The PDK used here is IHP SG13G2 with a modified .lib file: the timing, capacitance and power values were changed, while the .lef, .gds and wire RC files are unchanged. All results below are for the modified .lib, and differ from what the original PDK gives.

$ cat config.mk
export PLATFORM = ihp-sg13g2
export DESIGN_NAME = param_universal_shift_reg
export DESIGN_NICKNAME = d
export VERILOG_FILES = /design/src/rtl/param_universal_shift_reg.sv
export SDC_FILE = /design/constraint.sdc
export NUM_CORES = 1
export LEC_CHECK = 0
export BUFFER_PORTS_ARGS = -buffer_cell sg13g2_buf_2
export CORE_UTILIZATION = 50
export CTS_BUF_LIST = sg13g2_buf_8
export CTS_CLUSTER_DIAMETER = 60
export DETAILED_ROUTE_END_ITERATION = 16
export GPL_TIMING_DRIVEN = 0
export LIB_FILES = /design/modified/sg13g2_stdcell_typ_1p20V_25C.lib
export PLACE_DENSITY = 0.75
export SYNTH_ARGS = -nofsm -noshare
export SYNTH_HDL_FRONTEND = slang
export SYNTH_SLANG_ARGS = --single-unit
$ cat constraint.sdc
create_clock -name Clk -period 1.87 [get_ports Clk]
set_clock_uncertainty 0.15 [all_clocks]
set_input_delay 0.187 -clock Clk [delete_from_list [all_inputs] [get_ports Clk]]
set_output_delay 0.187 -clock Clk [all_outputs]
set_load 0.05 [all_outputs]
$ cat src/rtl/param_universal_shift_reg.sv
// WIDTH-bit universal shift register with rotate/arith/clear modes and a counted
// multi-shift command (busy/done). Optional even-parity output under USR_PARITY_EN.
module param_universal_shift_reg #(
  parameter int unsigned WIDTH = 8,
  parameter int unsigned CNT_W = 4
) (
  input  logic             Clk,
  input  logic             Reset,
  input  logic             en,
  input  logic [2:0]       mode,
  input  logic             start,
  input  logic [CNT_W-1:0] count,
  input  logic             serialInR,
  input  logic             serialInL,
  input  logic [WIDTH-1:0] BlockIn,
  output logic [WIDTH-1:0] Out,
  output logic             serialOutR,
  output logic             serialOutL,
  output logic             busy,
  output logic             done
`ifdef USR_PARITY_EN
  ,
  output logic             parity
`endif
);

  localparam logic [2:0] ModeHold  = 3'b000;
  localparam logic [2:0] ModeShr   = 3'b001;
  localparam logic [2:0] ModeShl   = 3'b010;
  localparam logic [2:0] ModeLoad  = 3'b011;
  localparam logic [2:0] ModeRor   = 3'b100;
  localparam logic [2:0] ModeRol   = 3'b101;
  localparam logic [2:0] ModeAsr   = 3'b110;
  localparam logic [2:0] ModeClear = 3'b111;

  typedef enum logic [0:0] {StIdle, StRun} state_e;

  state_e           state_q;
  logic [WIDTH-1:0] out_q;
  logic [CNT_W-1:0] remaining_q;
  logic [2:0]       mode_q;
  logic             done_q;

  function automatic logic is_shift(input logic [2:0] m);
    return (m == ModeShr) || (m == ModeShl) || (m == ModeRor) ||
           (m == ModeRol) || (m == ModeAsr);
  endfunction

  function automatic logic [WIDTH-1:0] apply_op(input logic [2:0]       m,
                                                input logic [WIDTH-1:0] v,
                                                input logic             sir,
                                                input logic             sil,
                                                input logic [WIDTH-1:0] blk);
    logic [WIDTH-1:0] r;
    r = v;
    unique case (m)
      ModeHold:  r = v;
      ModeShr:   r = {sir, v[WIDTH-1:1]};
      ModeShl:   r = {v[WIDTH-2:0], sil};
      ModeLoad:  r = blk;
      ModeRor:   r = {v[0], v[WIDTH-1:1]};
      ModeRol:   r = {v[WIDTH-2:0], v[WIDTH-1]};
      ModeAsr:   r = {v[WIDTH-1], v[WIDTH-1:1]};
      ModeClear: r = '0;
      default:   r = v;
    endcase
    return r;
  endfunction

  always_ff @(posedge Clk or negedge Reset) begin
    if (!Reset) begin
      state_q     <= StIdle;
      out_q       <= '0;
      remaining_q <= '0;
      mode_q      <= ModeHold;
      done_q      <= 1'b0;
    end else begin
      done_q <= 1'b0;
      unique case (state_q)
        StIdle: begin
          if (start && is_shift(mode)) begin
            // The accepting edge performs the first shift; K=0 only pulses done.
            if (count != '0) begin
              out_q <= apply_op(mode, out_q, serialInR, serialInL, BlockIn);
            end
            if (count > CNT_W'(1)) begin
              state_q     <= StRun;
              mode_q      <= mode;
              remaining_q <= count - CNT_W'(1);
            end else begin
              done_q <= 1'b1;
            end
          end else if (en) begin
            out_q <= apply_op(mode, out_q, serialInR, serialInL, BlockIn);
          end
        end
        StRun: begin
          // Serial inputs are sampled live so a stream can be fed mid-command.
          out_q       <= apply_op(mode_q, out_q, serialInR, serialInL, BlockIn);
          remaining_q <= remaining_q - CNT_W'(1);
          if (remaining_q == CNT_W'(1)) begin
            state_q <= StIdle;
            done_q  <= 1'b1;
          end
        end
        default: state_q <= StIdle;
      endcase
    end
  end

  assign Out        = out_q;
  assign serialOutR = out_q[0];
  assign serialOutL = out_q[WIDTH-1];
  assign busy       = (state_q == StRun);
  assign done       = done_q;

`ifdef USR_PARITY_EN
  assign parity = ^out_q;
`endif

endmodule
$ cat ihp-sg13g2_excerpts/config.mk
# Some lines of ihp-sg13g2/config.mk
# A value set with ?= is a default, which the design's own settings replace.
export DONT_USE_CELLS += \
sg13g2_lgcp_1 \
sg13g2_sighold \
sg13g2_slgcp_1 \
sg13g2_dfrbp_2
export IO_PLACER_V ?= Metal2
export IO_PLACER_H ?= Metal3
export MIN_ROUTING_LAYER    ?= Metal2
export MAX_ROUTING_LAYER    ?= Metal5
$ cat ihp-sg13g2_excerpts/tech.lef
# Some lines of ihp-sg13g2/lef/sg13g2_tech.lef
LAYER Metal2
  TYPE ROUTING ;
  DIRECTION VERTICAL ;
  PITCH 0.48 ;
  WIDTH 0.20 ;
END Metal2
LAYER Metal3
  TYPE ROUTING ;
  DIRECTION HORIZONTAL ;
  PITCH 0.42 ;
  WIDTH 0.20 ;
END Metal3
LAYER Metal4
  TYPE ROUTING ;
  DIRECTION VERTICAL ;
  PITCH 0.48 ;
  WIDTH 0.20 ;
END Metal4
LAYER Metal5
  TYPE ROUTING ;
  DIRECTION HORIZONTAL ;
  PITCH 0.42 ;
  WIDTH 0.20 ;
END Metal5
# Some lines of ihp-sg13g2/lef/sg13g2_stdcell.lef
SITE CoreSite
  CLASS CORE ;
  SIZE 0.48 BY 3.78 ;
END CoreSite
$ cat ihp-sg13g2_excerpts/setRC.tcl
# Some lines of ihp-sg13g2/setRC.tcl
# kohm/um and pF/um, for estimates until the routed wires are extracted.
set_layer_rc -layer Metal2 -resistance 2.53519E-03 -capacitance 1.69121E-04
set_layer_rc -layer Metal3 -resistance 1.54329E-03 -capacitance 1.82832E-04
set_layer_rc -layer Metal4 -resistance 6.31424E-04 -capacitance 1.66454E-04
set_layer_rc -layer Metal5 -resistance 6.84051E-04 -capacitance 8.57431E-05
set_wire_rc -signal -resistance 2.07259E-03 -capacitance 1.73072E-04
set_wire_rc -clock -resistance 2.48603E-03 -capacitance 1.44812E-04
$ cat ihp-sg13g2_excerpts/modified/cells.lib
/* modified .lib: these are not the original PDK's values */
/* An excerpt, not the whole library; the values are the modified ones that the flow read. It holds,
   for a selection of cell families, the type with the most total area after synthesis (run 1). It
   also covers part of the worst setup path after layout (run 1). Some of that path's arcs have
   their delay table, with only the index points near the path's slews and loads. Where several
   tables fit an arc's edges, the slowest sets its delay; tables that set no delay on this path are
   left out. The other tables are samples, cut to their first index points. Other cells, attributes
   and tables are omitted. */
/* /design/modified/sg13g2_stdcell_typ_1p20V_25C.lib (modified) */
library (sg13g2_stdcell_typ_1p20V_25C) {
  delay_model : table_lookup;
  capacitive_load_unit (1,pf);
  leakage_power_unit : "1pW";
  time_unit : "1ns";
  voltage_unit : "1V";
  nom_voltage : 1.2;
  power_lut_template (POWER_7x7ds1) {
    variable_1 : input_transition_time;
    variable_2 : total_output_net_capacitance;
  }
  lu_table_template (TIMING_DELAY_7x7ds1) {
    variable_1 : input_net_transition;
    variable_2 : total_output_net_capacitance;
  }
  power_lut_template (passive_POWER_7x1ds1) {
    variable_1 : input_transition_time;
  }
  cell (sg13g2_a21o_1) {
    area : 12.7008;
    pin (X) {
      direction : "output";
      function : "((A1*A2)+B1)";
      max_capacitance : 0.3;
      timing () {
        related_pin : "B1";
        timing_sense : positive_unate;
        timing_type : combinational;
        when : "(A1 * !A2)";
        cell_fall (TIMING_DELAY_7x7ds1) {
          index_1 ("0.0186, 0.0966");
          index_2 ("0.001, 0.0234");
          values ( \
            "0.0937458, 0.160943", \
            "0.127452, 0.195036" \
          );
        }
      }
    }
    pin (A1) {
      direction : "input";
      capacitance : 0.00263605;
    }
    pin (A2) {
      direction : "input";
      capacitance : 0.00272312;
    }
    pin (B1) {
      direction : "input";
      capacitance : 0.00255268;
    }
  }
  cell (sg13g2_a221oi_1) {
    area : 14.5152;
    cell_leakage_power : 137.335;
    pin (Y) {
      direction : "output";
      function : "!((A1*A2)+(B1*B2)+C1)";
      max_capacitance : 0.3;
      internal_power () {
        related_pin : "C1";
        rise_power (POWER_7x7ds1) {
          index_1 ("0.0186, 0.0966");
          index_2 ("0.001, 0.0234");
          values ( \
            "0.00318702, 0.00345423", \
            "0.00306449, 0.00324986" \
          );
        }
      }
    }
    pin (A1) {
      direction : "input";
      capacitance : 0.00287755;
    }
    pin (A2) {
      direction : "input";
      capacitance : 0.0029124;
    }
    pin (B1) {
      direction : "input";
      capacitance : 0.00283679;
    }
    pin (B2) {
      direction : "input";
      capacitance : 0.00292997;
    }
    pin (C1) {
      direction : "input";
      capacitance : 0.00277022;
    }
  }
  cell (sg13g2_and2_1) {
    area : 9.072;
    cell_leakage_power : 137.61;
    pin (X) {
      direction : "output";
      function : "(A*B)";
      max_capacitance : 0.3;
      timing () {
        related_pin : "A";
        timing_sense : positive_unate;
        timing_type : combinational;
        cell_rise (TIMING_DELAY_7x7ds1) {
          index_1 ("0.0186, 0.0966, 0.174");
          index_2 ("0.001, 0.0234, 0.039");
          values ( \
            "0.0742532, 0.151292, 0.200239", \
            "0.110306, 0.188434, 0.237297", \
            "0.133964, 0.213018, 0.262134" \
          );
        }
      }
    }
    pin (A) {
      direction : "input";
      capacitance : 0.00223745;
    }
    pin (B) {
      direction : "input";
      capacitance : 0.00223179;
    }
  }
  cell (sg13g2_buf_2) {
    area : 9.072;
    pin (X) {
      direction : "output";
      function : "A";
      max_capacitance : 0.6;
      timing () {
        related_pin : "A";
        timing_sense : positive_unate;
        timing_type : combinational;
        cell_rise (TIMING_DELAY_7x7ds1) {
          index_1 ("0.0186, 0.0966, 0.174");
          index_2 ("0.001, 0.0468");
          values ( \
            "0.0790563, 0.177945", \
            "0.131847, 0.232259", \
            "0.166004, 0.268505" \
          );
        }
      }
    }
    pin (A) {
      direction : "input";
      capacitance : 0.00254068;
    }
  }
  cell (sg13g2_buf_4) {
    area : 14.5152;
    cell_leakage_power : 256.389;
    pin (X) {
      direction : "output";
      function : "A";
      max_capacitance : 1.2;
    }
    pin (A) {
      direction : "input";
      capacitance : 0.00359109;
    }
  }
  cell (sg13g2_dfrbpq_1) {
    area : 48.9888;
    cell_leakage_power : 347.151;
    pin (Q) {
      direction : "output";
      function : "IQ";
      max_capacitance : 0.3;
      timing () {
        related_pin : "CLK";
        timing_sense : non_unate;
        timing_type : rising_edge;
        cell_rise (TIMING_DELAY_7x7ds1) {
          index_1 ("0.0186, 0.0966");
          index_2 ("0.001, 0.0234");
          values ( \
            "0.140681, 0.1994", \
            "0.174495, 0.233732" \
          );
        }
      }
    }
    pin (CLK) {
      direction : "input";
      capacitance : 0.00271429;
      internal_power () {
        rise_power (passive_POWER_7x1ds1) {
          index_1 ("0.0186, 0.0966");
          values ( \
            "0.00894791, 0.00863501" \
          );
        }
      }
    }
    pin (D) {
      direction : "input";
      capacitance : 0.00139123;
    }
    pin (RESET_B) {
      direction : "input";
      capacitance : 0.00498493;
    }
    ff (IQ,IQN) {
      clear : "RESET_B'";
      clocked_on : "CLK";
      next_state : "D";
    }
  }
  cell (sg13g2_inv_1) {
    area : 5.4432;
    cell_leakage_power : 54.1828;
    pin (Y) {
      direction : "output";
      function : "!(A)";
      max_capacitance : 0.3;
      timing () {
        related_pin : "A";
        timing_sense : negative_unate;
        timing_type : combinational;
        cell_rise (TIMING_DELAY_7x7ds1) {
          index_1 ("0.0186, 0.0966, 0.174");
          index_2 ("0.001, 0.0234, 0.039");
          values ( \
            "0.0257059, 0.106121, 0.160171", \
            "0.0497917, 0.159224, 0.215427", \
            "0.0618241, 0.201288, 0.264046" \
          );
        }
      }
    }
    pin (A) {
      direction : "input";
      capacitance : 0.00260938;
    }
  }
  cell (sg13g2_mux2_1) {
    area : 18.144;
    cell_leakage_power : 224.168;
    pin (X) {
      direction : "output";
      function : "(!S*A0)+(S*A1)";
      max_capacitance : 0.3;
      timing () {
        related_pin : "A1";
        timing_sense : positive_unate;
        timing_type : combinational;
        cell_rise (TIMING_DELAY_7x7ds1) {
          index_1 ("0.0966, 0.174");
          index_2 ("0.001, 0.0234, 0.039");
          values ( \
            "0.154976, 0.263495, 0.326998", \
            "0.186964, 0.299147, 0.362848" \
          );
        }
      }
      internal_power () {
        related_pin : "S";
        rise_power (POWER_7x7ds1) {
          index_1 ("0.0186, 0.0966");
          index_2 ("0.001, 0.0234, 0.039");
          values ( \
            "0.0056276, 0.00586357, 0.00588062", \
            "0.00557097, 0.00579497, 0.00583118" \
          );
        }
      }
    }
    pin (A0) {
      direction : "input";
      capacitance : 0.002002;
    }
    pin (A1) {
      direction : "input";
      capacitance : 0.00207692;
    }
    pin (S) {
      direction : "input";
      capacitance : 0.00363622;
    }
  }
  cell (sg13g2_nand2b_1) {
    area : 9.072;
    cell_leakage_power : 63.0228;
    pin (Y) {
      direction : "output";
      function : "!(!A_N*B)";
      max_capacitance : 0.3;
      timing () {
        related_pin : "A_N";
        timing_sense : positive_unate;
        timing_type : combinational;
        cell_rise (TIMING_DELAY_7x7ds1) {
          index_1 ("0.0186, 0.0966");
          index_2 ("0.001, 0.0234, 0.039");
          values ( \
            "0.0432346, 0.0975773, 0.1337", \
            "0.0709161, 0.125733, 0.16201" \
          );
        }
      }
    }
    pin (A_N) {
      direction : "input";
      capacitance : 0.00215249;
    }
    pin (B) {
      direction : "input";
      capacitance : 0.00290436;
    }
  }
  cell (sg13g2_nor2b_1) {
    area : 9.072;
    cell_leakage_power : 113.324;
    pin (Y) {
      direction : "output";
      function : "!(A+!B_N)";
      max_capacitance : 0.3;
    }
    pin (A) {
      direction : "input";
      capacitance : 0.00204644;
    }
    pin (B_N) {
      direction : "input";
      capacitance : 0.00158615;
    }
  }
  cell (sg13g2_nor2b_2) {
    area : 12.7008;
    pin (Y) {
      direction : "output";
      function : "!(A+!B_N)";
      max_capacitance : 0.6;
      timing () {
        related_pin : "B_N";
        timing_sense : positive_unate;
        timing_type : combinational;
        cell_rise (TIMING_DELAY_7x7ds1) {
          index_1 ("0.0966, 0.174");
          index_2 ("0.001, 0.0468");
          values ( \
            "0.100262, 0.216829", \
            "0.121974, 0.239223" \
          );
        }
      }
    }
    pin (A) {
      direction : "input";
      capacitance : 0.00397016;
    }
    pin (B_N) {
      direction : "input";
      capacitance : 0.00187633;
    }
  }
  cell (sg13g2_o21ai_1) {
    area : 9.072;
    cell_leakage_power : 74.7176;
    pin (Y) {
      direction : "output";
      function : "!((A1+A2)*B1)";
      max_capacitance : 0.3;
      timing () {
        related_pin : "A1";
        timing_sense : negative_unate;
        timing_type : combinational;
        cell_rise (TIMING_DELAY_7x7ds1) {
          index_1 ("0.0186, 0.0966");
          index_2 ("0.001, 0.0234, 0.039");
          values ( \
            "0.0828835, 0.277297, 0.41042", \
            "0.118232, 0.31748, 0.450953" \
          );
        }
      }
    }
    pin (A1) {
      direction : "input";
      capacitance : 0.00306811;
    }
    pin (A2) {
      direction : "input";
      capacitance : 0.00303995;
    }
    pin (B1) {
      direction : "input";
      capacitance : 0.00292076;
    }
  }
  cell (sg13g2_or3_1) {
    area : 12.7008;
    cell_leakage_power : 65.8384;
    pin (X) {
      direction : "output";
      function : "(A+B+C)";
      max_capacitance : 0.3;
      timing () {
        related_pin : "A";
        timing_sense : positive_unate;
        timing_type : combinational;
        cell_rise (TIMING_DELAY_7x7ds1) {
          index_1 ("0.0186, 0.0966, 0.174");
          index_2 ("0.001, 0.0234");
          values ( \
            "0.0742399, 0.152027", \
            "0.121258, 0.199499", \
            "0.153225, 0.232721" \
          );
        }
      }
    }
    pin (A) {
      direction : "input";
      capacitance : 0.00217915;
    }
    pin (B) {
      direction : "input";
      capacitance : 0.00212321;
    }
    pin (C) {
      direction : "input";
      capacitance : 0.00201859;
    }
  }
  cell (sg13g2_xnor2_1) {
    area : 14.5152;
    cell_leakage_power : 109.07;
    pin (Y) {
      direction : "output";
      function : "!(A^B)";
      max_capacitance : 0.3;
      timing () {
        related_pin : "A";
        timing_sense : non_unate;
        timing_type : combinational;
        cell_rise (TIMING_DELAY_7x7ds1) {
          index_1 ("0.0186, 0.0966");
          index_2 ("0.001, 0.0234, 0.039");
          values ( \
            "0.056028, 0.192007, 0.284637", \
            "0.0843959, 0.22514, 0.318145" \
          );
        }
      }
    }
    pin (A) {
      direction : "input";
      capacitance : 0.00522826;
    }
    pin (B) {
      direction : "input";
      capacitance : 0.00473213;
    }
  }
}
The following results are with the modified .lib, not the original.
---- Word-level counts from Yosys, hierarchy flattened ----
Cells that the tools add are included.
operators by class
  $lt $le $gt $ge ......................... 1
  equal/unequal tests ..................... 21
  muxes and demuxes ....................... 17
  add/subtract/negate cells ............... 2
  reductions and logical operators ........ 12
  bitwise gates (word level) .............. 1
operators by type and width
  kind                   count
  $pmux W8 S8            1
  $pmux W8 S7            1
  $eq A3 B3 Y1 const B   8
  $mux W8                3
  $pmux W8 S2            1
  $eq A3 B2 Y1 const B   4
  $mux W4                2
  $ne A2 B2 Y1 const B   4
  $pmux W4 S2            1
  $sub A4 B1 Y4 const B  2
  $eq A3 B1 Y1 const B   2
  $logic_not A3 Y1       2
  $mux W1                6
  $ne A3 B3 Y1 const B   2
  $reduce_and A3 Y1      2
  $eq A4 B1 Y1 const B   1
  $gt A4 B1 Y1 const B   1
  $logic_or A1 B1 Y1     4
  $pmux W1 S2            2
  $reduce_and A4 Y1      1
  $reduce_bool A4 Y1     1
  $reduce_and A2 Y1      1
  $logic_and A1 B1 Y1    1
  $not A1 Y1             1
word-level totals
  word-level logic and storage cells ...... 60
  output and inout bits ................... 12
  register bits after elaboration ......... 17
  bits of input ports ..................... 21

---- Depth between registers and ports, before layout ----
Gate-level depths: netlist (run 1).
  depth after elaboration ................. 8
  mapped depth ............................ 7
  gate-level depth less buffers ........... 5

---- Worst setup path before layout (run 1) ----
Ideal clock, no wire load.
  path kind ............................... reg-to-reg
  start ................................... register state_q, in the netlist busy
  end ..................................... register out_q[7], in the netlist Out[7]
  arrival time ............................ 1,116 ps
  stages on the path, launching flop included .. 5
  clock period less this slack ............ 1,380 ps
  path buffers ............................ 2
  setup time .............................. 114 ps
  data required time ...................... 1,606 ps
  path slack .............................. 490 ps
  cell sequence ........................... dfrbpq_1 buf_1 buf_1 a22oi_1 mux2_1
on the way
  longest elaborated chain between the ends .. 3
  elaborated cells between the ends (all ways) .. 7
  those cells by class .................... eq/ne: 4; mux: 1; bitwise: 1; reduce/logical: 1
ends and longest elaborated chain
  what                         line  text
  start, declared              38    state_e state_q;
  start signal, assigned       72    state_q <= StIdle;
  start signal, assigned       87    state_q <= StRun;
  start signal, assigned       102   state_q <= StIdle;
  $not A1 Y1 (no line)         -
  $ne A3 B3 Y1 (no line)       -
  $reduce_and A4 Y1 (no line)  -
  end signal, assigned         84    out_q <= apply_op(mode, out_q, serialInR, serialInL, BlockIn);
  end signal, assigned         94    out_q <= apply_op(mode, out_q, serialInR, serialInL, BlockIn);
  end signal, assigned         99    out_q <= apply_op(mode_q, out_q, serialInR, serialInL, BlockIn);
  end, declared                39    logic [WIDTH-1:0] out_q;
Parallel ways exist; a longest one is shown, timed or not.
A chain may end at the register's enable or synchronous reset.

---- Worst setup path after layout (run 1) ----
  start ................................... register mode_q[1]
  end ..................................... register out_q[2], in the netlist Out[2]
on the way
  longest elaborated chain between the ends .. 3
  elaborated cells between the ends (all ways) .. 12
  those cells by class .................... eq/ne: 8; mux: 2; reduce/logical: 2
ends and longest elaborated chain
  what                                              line  text
  start, declared                                   41    logic [2:0] mode_q;
  start signal, assigned                            75    mode_q <= ModeHold;
  start signal, assigned                            88    mode_q <= mode;
  $eq A3 B1 Y1, or another cell as far along        56    unique case (m)
  $pmux W8 S7 or $ne A2 B2 Y1 (tied branches)       -
  $pmux W8 S2 or $reduce_and A3 Y1 (tied branches)  -
Parallel ways exist; a longest one is shown, timed or not.

---- Use of the excerpt's cells after synthesis (run 1) ----
instances and area
  library cell                   count  total area (sq um)
  dfrbpq_1                       17     832.8
  mux2_1                         23     417.3
  a221oi_1                       14     203.2
  a21o_1                         9      114.3
  nor2b_1                        12     108.9
  and2_1                         11     99.8
  o21ai_1                        9      81.6
  nand2b_1                       8      72.6
  buf_4                          4      58.1
  inv_1                          10     54.4
  or3_1                          4      50.8
  xnor2_1                        2      29.0
  buf_2                          3      27.2
  nor2b_2                        1      12.7
  types not in the excerpt (14)  70     669.1
  total                          197    2,831.9

---- Cell delays on the worst setup path of the routed design (run 1) ----
Extracted parasitics: loads include the wires, and delays are computed at the effective capacitance, not at the whole load.
start of the path
  path kind ............................... reg-to-reg
  clock arrival at the launching flip-flop .. 0.2030 ns
arc by arc
  library cell  timing arc  edges         wire delay to the input (ns)  slew at the input (ns)  fanout  load capacitance (pF)  cell delay (ns)  output arrival (ns)
  dfrbpq_1      CLK to Q    rise to rise  0.0000                        0.0366                  1       0.0048                 0.1584           0.3614
  buf_4         A to X      rise to rise  0.0000                        0.0276                  2       0.0183                 0.1265           0.4880
  buf_2         A to X      rise to rise  0.0001                        0.0491                  8       0.0410                 0.1860           0.6741
  buf_2         A to X      rise to rise  0.0004                        0.1304                  3       0.0094                 0.1653           0.8398
  buf_2         A to X      rise to rise  0.0000                        0.0492                  8       0.0324                 0.1679           1.0077
  nor2b_2       B_N to Y    rise to rise  0.0004                        0.1065                  5       0.0218                 0.1559           1.1640
  a221oi_1      A2 to Y     rise to fall  0.0002                        0.1046                  1       0.0041                 0.1096           1.2738
  a21o_1        B1 to X     fall to fall  0.0000                        0.0864                  1       0.0053                 0.1360           1.4098
  a22oi_1       A1 to Y     fall to rise  0.0000                        0.0353                  1       0.0076                 0.1030           1.5129
  mux2_1        A1 to X     rise to rise  0.0001                        0.1064                  1       0.0039                 0.1731           1.6862
end of the path
  arrival time ............................ 1.6862 ns
  data required time ...................... 1.8145 ns
  path slack .............................. 0.1283 ns

The following results are with the modified .lib, not the original.
==> flow_summary.yaml, run 1 <==
final_layout:
  final_cell_area_mm2: 0.00336
  layout_commonest_cell: "buf_2"
  final_cell_mix: "buf_2 (35), mux2_1 (23), buf_1 (20)"
  nNetsFinal: 271
  utilization_pct: 62.4
  drive_above_1_share_pct: 17.9
  fill_cells: 306
  area_growth_pct: 18.6
  diodes: 0
floorplan:
  tap-cell-count: 0
  top_level_ports: 33
  die_area_mm2: 0.0122
  die_w_um: 110
  coreArea_mm2: 0.00538
  rows: 19
  die_h_um: 110
  initial_core_util_pct: 52.7
critical_path:
  r2r_cells: 9
  crit_start: "mode_q[1]"
  cp-start-kind: "flop"
  required_ns: 1.81
  reg2reg_slack_ns: 0.13
  crit_path_end: "Out[2]"
  r2r_end: "Out[2]"
  path_max_fanout: 8
  worst_setup_path_end_kind: "flop"
  path_class: "flop to flop"
  r2r-start: "mode_q[1]"
  worstPathArrival_ns: 1.69
sta:
  min_period_over_period_pct: 93.1
  drv_slew: 0
  fmax_mhz: 574
  tns_ns: 0
  finalHoldViolCount: 0
  drv_fanout: 0
  setup_viol: 0
  worst_pin_slew_ns: 0.402
  worst_slack_ns: 0.128
  hold_slack_ns: 0.0548
  post-route-min-period_ns: 1.74
  rsz0062_at_grt: "false"
  slew_headroom_pct: 83.9
placement:
  preCtsSetupSlack_ns: -0.00152
  port-buffer-count: 30
  post-dp-hpwl_um: 5010
  gp_congestion: 0.495
  place_area_mm2: 0.00322
detailed_routing:
  drt_wl_total_um: 6480
  via_count: 1667
  ant_nets: 0
  dr_wl_metal4_um: 523
  drc: 0
  metal2Wirelength_um: 3050
  drtPass1Iterations: 4
  metal3WireLength_um: 2870
  wl_per_cell_um: 25.8
  avgViaCountPerCell: 6.64
  initialDrtViolationCount: 198
min_path:
  hold_class: "input pin to async pin"
global_route:
  grt_overflow: 0
  grt.total_usage_pct: 7.81
  grt_pass1_wl_um: 10800
  first_global_vias: 1748
  grt_max_degree: 9
  antenna_found_initial: 0
pwr:
  power.switching_mw: 0.938
  p_sw_share_pct: 42.4
  powerDensity_mw_per_mm2: 660
  p_clk_share_pct: 12.7
  leakage_nw: 101
  seqPwrFrac_pct: 32.5
  internal_power_mw: 1.28
  vdd_drop_max_mv: 3.70
  pwr-share-comb_pct: 54.8
synth:
  yosys-top-cells-area: "dfrbpq_1 (29%), mux2_1 (15%), a221oi_1 (7.2%)"
  ys_ff_latch: 17
  ys_seq_area_share_pct: 29.4
  ys.flop_type: "dfrbpq_1"
  synth_top_cell_by_area: "dfrbpq_1"
  yosysWarningCount: 1
  syn_avg_cell_area_um2: 14.4
  synth_fp_nets: 218
  synth_top_cell_area_share_pct: 29.4
  syn_inst: 197
  synth_area_mm2: 0.00283
  synth.lib_cells_used.distinct: 28
cts:
  cts_root_buf: "buf_8"
  cts.reportedPaths.clkPinSlew_ns: 0.04
  cts_buffers: 5
  clock-sinks: 17
  cts_setup_buffers: 0
  clock_path_buffers: 2
  cts_tree: "built"
  clkLatencyLatePin_ns: 0.21
  cts_htree_levels: 2
status:
  outcome: "completed"
job:
  max_cap_viol_count: 0
==> cells in the mapped netlist, drive strengths merged (2+ instances only) <==
cell,instances
dfrbpq,17
and4,2
nor2,11
or2,5
a21oi,10
a22oi,10
and2,11
xnor2,2
nand2,9
o21ai,9
or3,4
a221oi,14
nand3,7
mux2,23
nand2b,8
buf,13
nor2b,13
a21o,9
nand3b,4
nor3,2
inv,10
==> per-layer routing <==
| metal | part of all wire [%] | GRT usage [%] | vias to the layer above |
|---|---|---|---|
| Metal4 | 8.1 | 0.396 | 5 |
| Metal3 | 44 | 12.1 | 80 |
| Metal5 | 0.52 | 0 | - |
| Metal2 | 47 | 19.8 | 743 |
| Metal1 | - | - | 839 |
==> worst max-delay path, stage by stage (launching register included) <==
cell	delay, ns
dfrbpq_1	0.16
buf_4	0.13
buf_2	0.19
buf_2	0.17
buf_2	0.17
nor2b_2	0.16
a221oi_1	0.11
a21o_1	0.14
a22oi_1	0.10
mux2_1	0.17
==> kinds of logic (layout without fill, tap and decap cells) <==
| group | count (synthesis) | after routing | synth area share (%) |
|---|---|---|---|
| DFF | 17 | 17 | 29.4 |
| AOI/OAI and AO/OA | 52 | 52 | 21.1 |
| muxes | 24 | 24 | 16.1 |
| and+or+nand+nor | 78 | 78 | 25.4 |
| buffers and inverters | 23 | 77 | 6.47 |
| xor gates and xnor gates | 3 | 3 | 1.54 |
==> metrics by stage <==
stage                     cells  power, mW
final                       251       2.21
after floorplan             197       1.57
after global placement      227       1.86
after CTS                   251       2.21
after global routing        251       2.38
after detailed placement    243       1.92
==> what timing repair did <==
item,in CTS,in global routing
setup endpoints to repair,2,3
hold buffers,0,0
hold endpoints to repair,0,0
pin swaps,0,0
resized for setup,1,1
==> worst min-delay path by stage <==
stage                   start             end  slack, ns
2_1_floorplan  remaining_q[3]  remaining_q[3]       0.11
3_3_place_gp   remaining_q[3]  remaining_q[3]       0.14
3_5_place_dp   remaining_q[3]  remaining_q[3]       0.14
4_1_cts                 Reset          Out[4]       0.06
5_1_grt                 Reset          Out[3]       0.05
6_report                Reset          Out[4]       0.05
==> power groups by stage <==
stage	Combinational, mW	Clock [mW]	Sequential, mW
2_1_floorplan	0.719	0	0.856
3_3_place_gp	1.11	0	0.755
3_5_place_dp	1.19	0	0.727
4_1_cts	1.20	0.286	0.722
5_1_grt	1.34	0.304	0.740
6_report	1.21	0.282	0.720
==> area by class of cell <==
type / count / area [um^2] / share of cell area (%)
multi-input combinational: 157 / 1820 / 54.1
sequential: 17 / 833 / 24.8
timing repair buffer: 46 / 392 / 11.7
buffer: 13 / 129 / 3.84
clock buffer: 5 / 118 / 3.51
inverter: 10 / 54.4 / 1.62
clock inverter: 3 / 16.3 / 0.486
==> sequential cells by signal, summed over array words and instances (netlist names) <==
name	cells
done	1
Out	8
busy	1
remaining_q	4
mode_q	3
No activity file was read; power rests on OpenSTA's default activity.
==> run 2, diff against run 1 <==
--- a/config.mk
+++ b/config.mk
@@ -5,7 +5,7 @@
 export SDC_FILE = /design/constraint.sdc
 export NUM_CORES = 1
 export LEC_CHECK = 0
-export BUFFER_PORTS_ARGS = -buffer_cell sg13g2_buf_2
+export BUFFER_PORTS_ARGS = -buffer_cell sg13g2_buf_1
 export CORE_UTILIZATION = 50
 export CTS_BUF_LIST = sg13g2_buf_8
 export CTS_CLUSTER_DIAMETER = 60
==> constraint.sdc (replaced) <==
create_clock -name Clk -period 1.87 [get_ports Clk]
set_clock_uncertainty 0.15 [all_clocks]
set_input_delay 0.374 -clock Clk [delete_from_list [all_inputs] [get_ports Clk]]
set_output_delay 0.374 -clock Clk [all_outputs]
set_load 0.05 [all_outputs]
The following results are with the modified .lib, not the original.
==> flow_summary.yaml, run 2 (synthesis gave the netlist of run 1 again) <==
status:
  outcome: "completed"
sta:
  setup_viol: 0
  finalHoldViolCount: 0
  min_period_over_period_pct: 93.5
  drv_fanout: 0
  worst_slack_ns: 0.122
  post-route-min-period_ns: 1.75
  worst_pin_slew_ns: 0.400
  slew_headroom_pct: 84.0
  fmax_mhz: 572
  rsz0062_at_grt: "false"
  tns_ns: 0
  drv_slew: 0
critical_path:
  path_class: "flop to flop"
  crit_start: "mode_q[1]"
  path_cells: "buf_4 -> buf_2 -> buf_2 -> buf_2 -> nor2b_2 -> a221oi_1 -> a21o_1 -> a22oi_1 -> mux2_1"
  required_ns: 1.81
  r2r-start: "mode_q[1]"
  worstPathArrival_ns: 1.69
  r2r_cells: 9
  r2r_end: "Out[2]"
  worst_setup_path_end_kind: "flop"
  cp-start-kind: "flop"
  cpMostUsedCell: "buf_2"
  slowest_delay_ns: 0.19
  worst_path_max_delay_cell: "buf_2"
  path_max_fanout: 8
  reg2reg_slack_ns: 0.12
  crit_path_end: "Out[2]"
pwr:
  seqPwrFrac_pct: 33.0
  vdd_drop_max_mv: 4.39
  internal_power_mw: 1.25
  power.total_mw: 2.19
  p_clk_share_pct: 13.0
  pwr-share-comb_pct: 54.0
  leakage_nw: 102
  powerDensity_mw_per_mm2: 660
  power.switching_mw: 0.934
  p_sw_share_pct: 42.7
cts:
  cts_htree_levels: 2
  clock-sinks: 17
  cts.reportedPaths.clkPinSlew_ns: 0.04
  cts_tree: "built"
  cts_buffers: 5
  clkLatencyLatePin_ns: 0.21
  clock_path_buffers: 2
  cts_root_buf: "buf_8"
  holdBufCountCts: 0
detailed_routing:
  drc: 0
  ant_nets: 0
  via_count: 1661
  dr_wl_metal4_um: 234
  drtPass1Iterations: 4
  top_layer_used: "Metal4"
  metal3WireLength_um: 2930
  metal2Wirelength_um: 3290
  initialDrtViolationCount: 178
  wl_per_cell_um: 25.7
  avgViaCountPerCell: 6.62
  drt_wl_total_um: 6450
placement:
  preCtsSetupSlack_ns: -0.143
  port-buffer-count: 30
  dp.cells: 243
  post-dp-hpwl_um: 5030
  gp_congestion: 0.500
floorplan:
  die_h_um: 110
  top_level_ports: 33
  coreArea_mm2: 0.00538
  rows: 19
  die_area_mm2: 0.0122
  initial_core_util_pct: 52.7
  tap-cell-count: 0
  die_w_um: 110
final_layout:
  finalNonFillerCells: 251
  diodes: 0
  drive_above_1_share_pct: 7.17
  largest_reg_flops: 8
  nNetsFinal: 271
  area_growth_pct: 16.9
  final_cell_mix: "buf_1 (48), mux2_1 (23), dfrbpq_1 (17)"
  layout_commonest_cell: "buf_1"
  fill_cells: 299
global_route:
  grt_max_degree: 9
  grt_overflow: 0
  grt.total_usage_pct: 7.63
  grt_pass1_wl_um: 10400
  first_global_vias: 1651
  antenna_found_initial: 0
min_path:
  hold_class: "flop to flop"
job:
  max_cap_viol_count: 0
run 2: cell types whose count changed in the layout (fill, tap and decap cells not counted):
cell / before / now
buf_1: 20 / 48
buf_2: 35 / 7
nor2_2: 0 / 1
nor2_1: 11 / 10
run 2: cell type report:
class / count / area (um^2) / share of cell area (%)
plain buffers: 13 / 129 / 3.89
clock buffers: 5 / 118 / 3.56
clock inverters: 3 / 16.3 / 0.493
inverters: 10 / 54.4 / 1.64
multi-input cells: 157 / 1820 / 55.0
flip-flops and latches: 17 / 833 / 25.2
repair buffers: 46 / 341 / 10.3
run 2: repair_timing:
action,in CTS,in global routing
setup buffers,0,0
endpoints found under the setup margin,3,6
resized for setup,1,4
run 2: through the flow:
step | instance area [um^2] | util [%] | hold slack, ns
floorplan | 2830 | - | 0.109
global placement | 3050 | 56.7 | 0.135
detailed placement | 3170 | 58.9 | 0.142
CTS | 3300 | 61.4 | 0.155
global route | 3310 | 61.6 | 0.164
finish | 3310 | 61.6 | 0.154
run 2: worst max-delay path: cells and delay by family, from the launching register on:
family / cells / cell delay [ns]
AOI/OAI and AO/OA: 3 / 0.35
buffers and inverters: 4 / 0.65
DFF: 1 / 0.16
muxes: 1 / 0.18
and+or+nand+nor: 1 / 0.15
run 2: worst min-delay path by stage:
stage / startpoint / depth (start not counted) / slack [ns] / to
2_1_floorplan: remaining_q[3] / 2 / 0.11 / remaining_q[3]
3_3_place_gp: remaining_q[3] / 2 / 0.14 / remaining_q[3]
3_5_place_dp: remaining_q[3] / 2 / 0.14 / remaining_q[3]
4_1_cts: remaining_q[3] / 2 / 0.15 / remaining_q[3]
5_1_grt: remaining_q[3] / 2 / 0.16 / remaining_q[3]
6_report: remaining_q[3] / 2 / 0.15 / remaining_q[3]
run 2: power groups by stage:
stage / clock, mW / combinational (mW) / sequential, mW
final: 0.284 / 1.18 / 0.722
after global routing: 0.307 / 1.31 / 0.740
after CTS: 0.288 / 1.17 / 0.722
after detailed placement: 0 / 1.17 / 0.726
after global placement: 0 / 1.08 / 0.753
after floorplan: 0 / 0.719 / 0.856
run 2: routing by layer:
layer / track usage (%) / vias to the layer above
Metal2: 19.2 / 775
Metal3: 12.2 / 47
Metal5: 0 / -
Metal1: - / 839
Metal4: 0 / 0
==> run 3, diff against run 2 <==
--- a/config.mk
+++ b/config.mk
@@ -6,13 +6,14 @@
 export NUM_CORES = 1
 export LEC_CHECK = 0
 export BUFFER_PORTS_ARGS = -buffer_cell sg13g2_buf_1
-export CORE_UTILIZATION = 50
+export CORE_MARGIN = 25
+export CORE_UTILIZATION = 55
 export CTS_BUF_LIST = sg13g2_buf_8
 export CTS_CLUSTER_DIAMETER = 60
 export DETAILED_ROUTE_END_ITERATION = 16
 export GPL_TIMING_DRIVEN = 0
 export LIB_FILES = /design/modified/sg13g2_stdcell_typ_1p20V_25C.lib
-export PLACE_DENSITY = 0.75
+export PLACE_DENSITY = 0.81
 export SYNTH_ARGS = -nofsm -noshare
 export SYNTH_HDL_FRONTEND = slang
 export SYNTH_SLANG_ARGS = --single-unit
The following results are with the modified .lib, not the original.
==> flow_summary.yaml, run 3 (synthesis gave the netlist of run 1 again) <==
status:
  outcome: "completed"
detailed_routing:
  drtPass1Iterations: 4
  wl_per_cell_um: 26.1
  drc: 0
  avgViaCountPerCell: 6.58
  via_count: 1657
  ant_nets: 0
  drt_wl_total_um: 6590
  initialDrtViolationCount: 144
final_layout:
  final_cell_area_mm2: 0.00331
  final_cell_mix: "buf_1 (49), mux2_1 (23), dfrbpq_1 (17)"
  area_growth_pct: 17.0
  seq_area_um2: 833
  drive_above_1_share_pct: 6.75
  multi_input_area_mm2: 0.00182
  nNetsFinal: 272
  diodes: 0
  fill_cells: 259
  largest_reg_flops: 8
  utilization_pct: 68.6
  layout_commonest_cell: "buf_1"
critical_path:
  r2r-start: "busy"
  required_ns: 1.82
  reg2reg_slack_ns: 0.16
  cp-start-kind: "input pin"
  path_class: "input pin to flop"
  worstPathArrival_ns: 1.74
  r2r_end: "Out[7]"
  path_max_fanout: 8
  worst_setup_path_end_kind: "flop"
  r2r_cells: 6
floorplan:
  tap-cell-count: 0
  die_h_um: 122
  rows: 18
  coreArea_mm2: 0.00483
  top_level_ports: 33
  initial_core_util_pct: 58.6
  die_area_mm2: 0.0148
  die_w_um: 122
cts:
  cts_buffers: 5
  cts_setup_buffers: 0
  clock_path_buffers: 2
  clkLatencyLatePin_ns: 0.21
  cts_root_buf: "buf_8"
  cts_htree_levels: 2
  clock-sinks: 17
  cts_tree: "built"
  cts.reportedPaths.clkPinSlew_ns: 0.04
sta:
  finalHoldViolCount: 0
  fmax_mhz: 558
  post-route-min-period_ns: 1.79
  min_period_over_period_pct: 95.9
  drv_slew: 0
  tns_ns: 0
  drv_fanout: 0
  hold_slack_ns: 0.133
  slew_headroom_pct: 87.2
  setup_viol: 0
  rsz0062_at_grt: "false"
  worst_pin_slew_ns: 0.321
placement:
  gp_congestion: 0.490
  port-buffer-count: 30
  post-dp-hpwl_um: 5150
  place_area_mm2: 0.00317
min_path:
  hold_depth: 2
  holdCritStartpoint: "remaining_q[3]"
  min_to: "remaining_q[3]"
  hold_class: "flop to flop"
pwr:
  power.total_mw: 2.18
  vdd_drop_max_mv: 6.39
  powerDensity_mw_per_mm2: 657
  leakage_nw: 80.0
global_route:
  grt_overflow: 0
  grt.total_usage_pct: 6.37
  grt_max_degree: 9
  grt_pass1_wl_um: 10300
  antenna_found_initial: 0
  first_global_vias: 1596
job:
  max_cap_viol_count: 0
==> run 3: cell count changes in the layout (fill, tap and decap cells not counted), sizes merged <==
cell and change:
buf +1
==> run 3: worst max-delay path by stage <==
| stage | from | end | slack (ns) | cells past startpoint |
|---|---|---|---|---|
| final | mode[1] | mode_q[2] | 0.08 | 6 |
| after detailed placement | mode[2] | Out[6] | -0.23 | 8 |
| after global placement | mode[1] | mode_q[2] | 0.06 | 5 |
| after global routing | mode[1] | mode_q[2] | 0.01 | 6 |
| after CTS | mode_q[1] | Out[6] | 0.008 | 9 |
| after floorplan | mode[2] | Out[7] | 0.33 | 6 |
==> run 3: per-stage QoR <==
step / std cells / worst slack, ns
floorplan: 197 / 0.333
global placement: 227 / 0.0638
detailed placement: 244 / -0.225
CTS: 252 / 0.00773
global route: 252 / 0.0111
finish: 252 / 0.0772
==> run 3: final cells by class <==
class,count,area share [%]
multi-input combinational,157,54.8
sequential,17,25.1
timing repair buffer,47,10.5
buffer,13,3.89
clock buffer,5,3.56
inverter,10,1.64
clock inverter,3,0.493
==> run 3: per-layer routing <==
metal	GRT usage (%)	wire, um
Metal5	0	0
Metal4	0.550	537
Metal3	10.1	2950
Metal2	15.6	3100
==> run 3: where the power goes <==
group	total, mW	internal, mW	switching (mW)
logic	1.18	0.475	0.707
registers	0.716	0.605	0.111
clock network	0.279	0.172	0.107
==> run 3: timing repair <==
item	CTS	global route
resized for setup	1	3
hold buffers	0	0
setup endpoints to repair	4	7
pin swaps	0	0
==> run 3: worst max-delay path, stage by stage <==
cell     delay, ns
buf_1         0.13
buf_1         0.26
or3_1         0.20
nand4_1       0.20
nor2_1        0.26
mux2_1        0.31
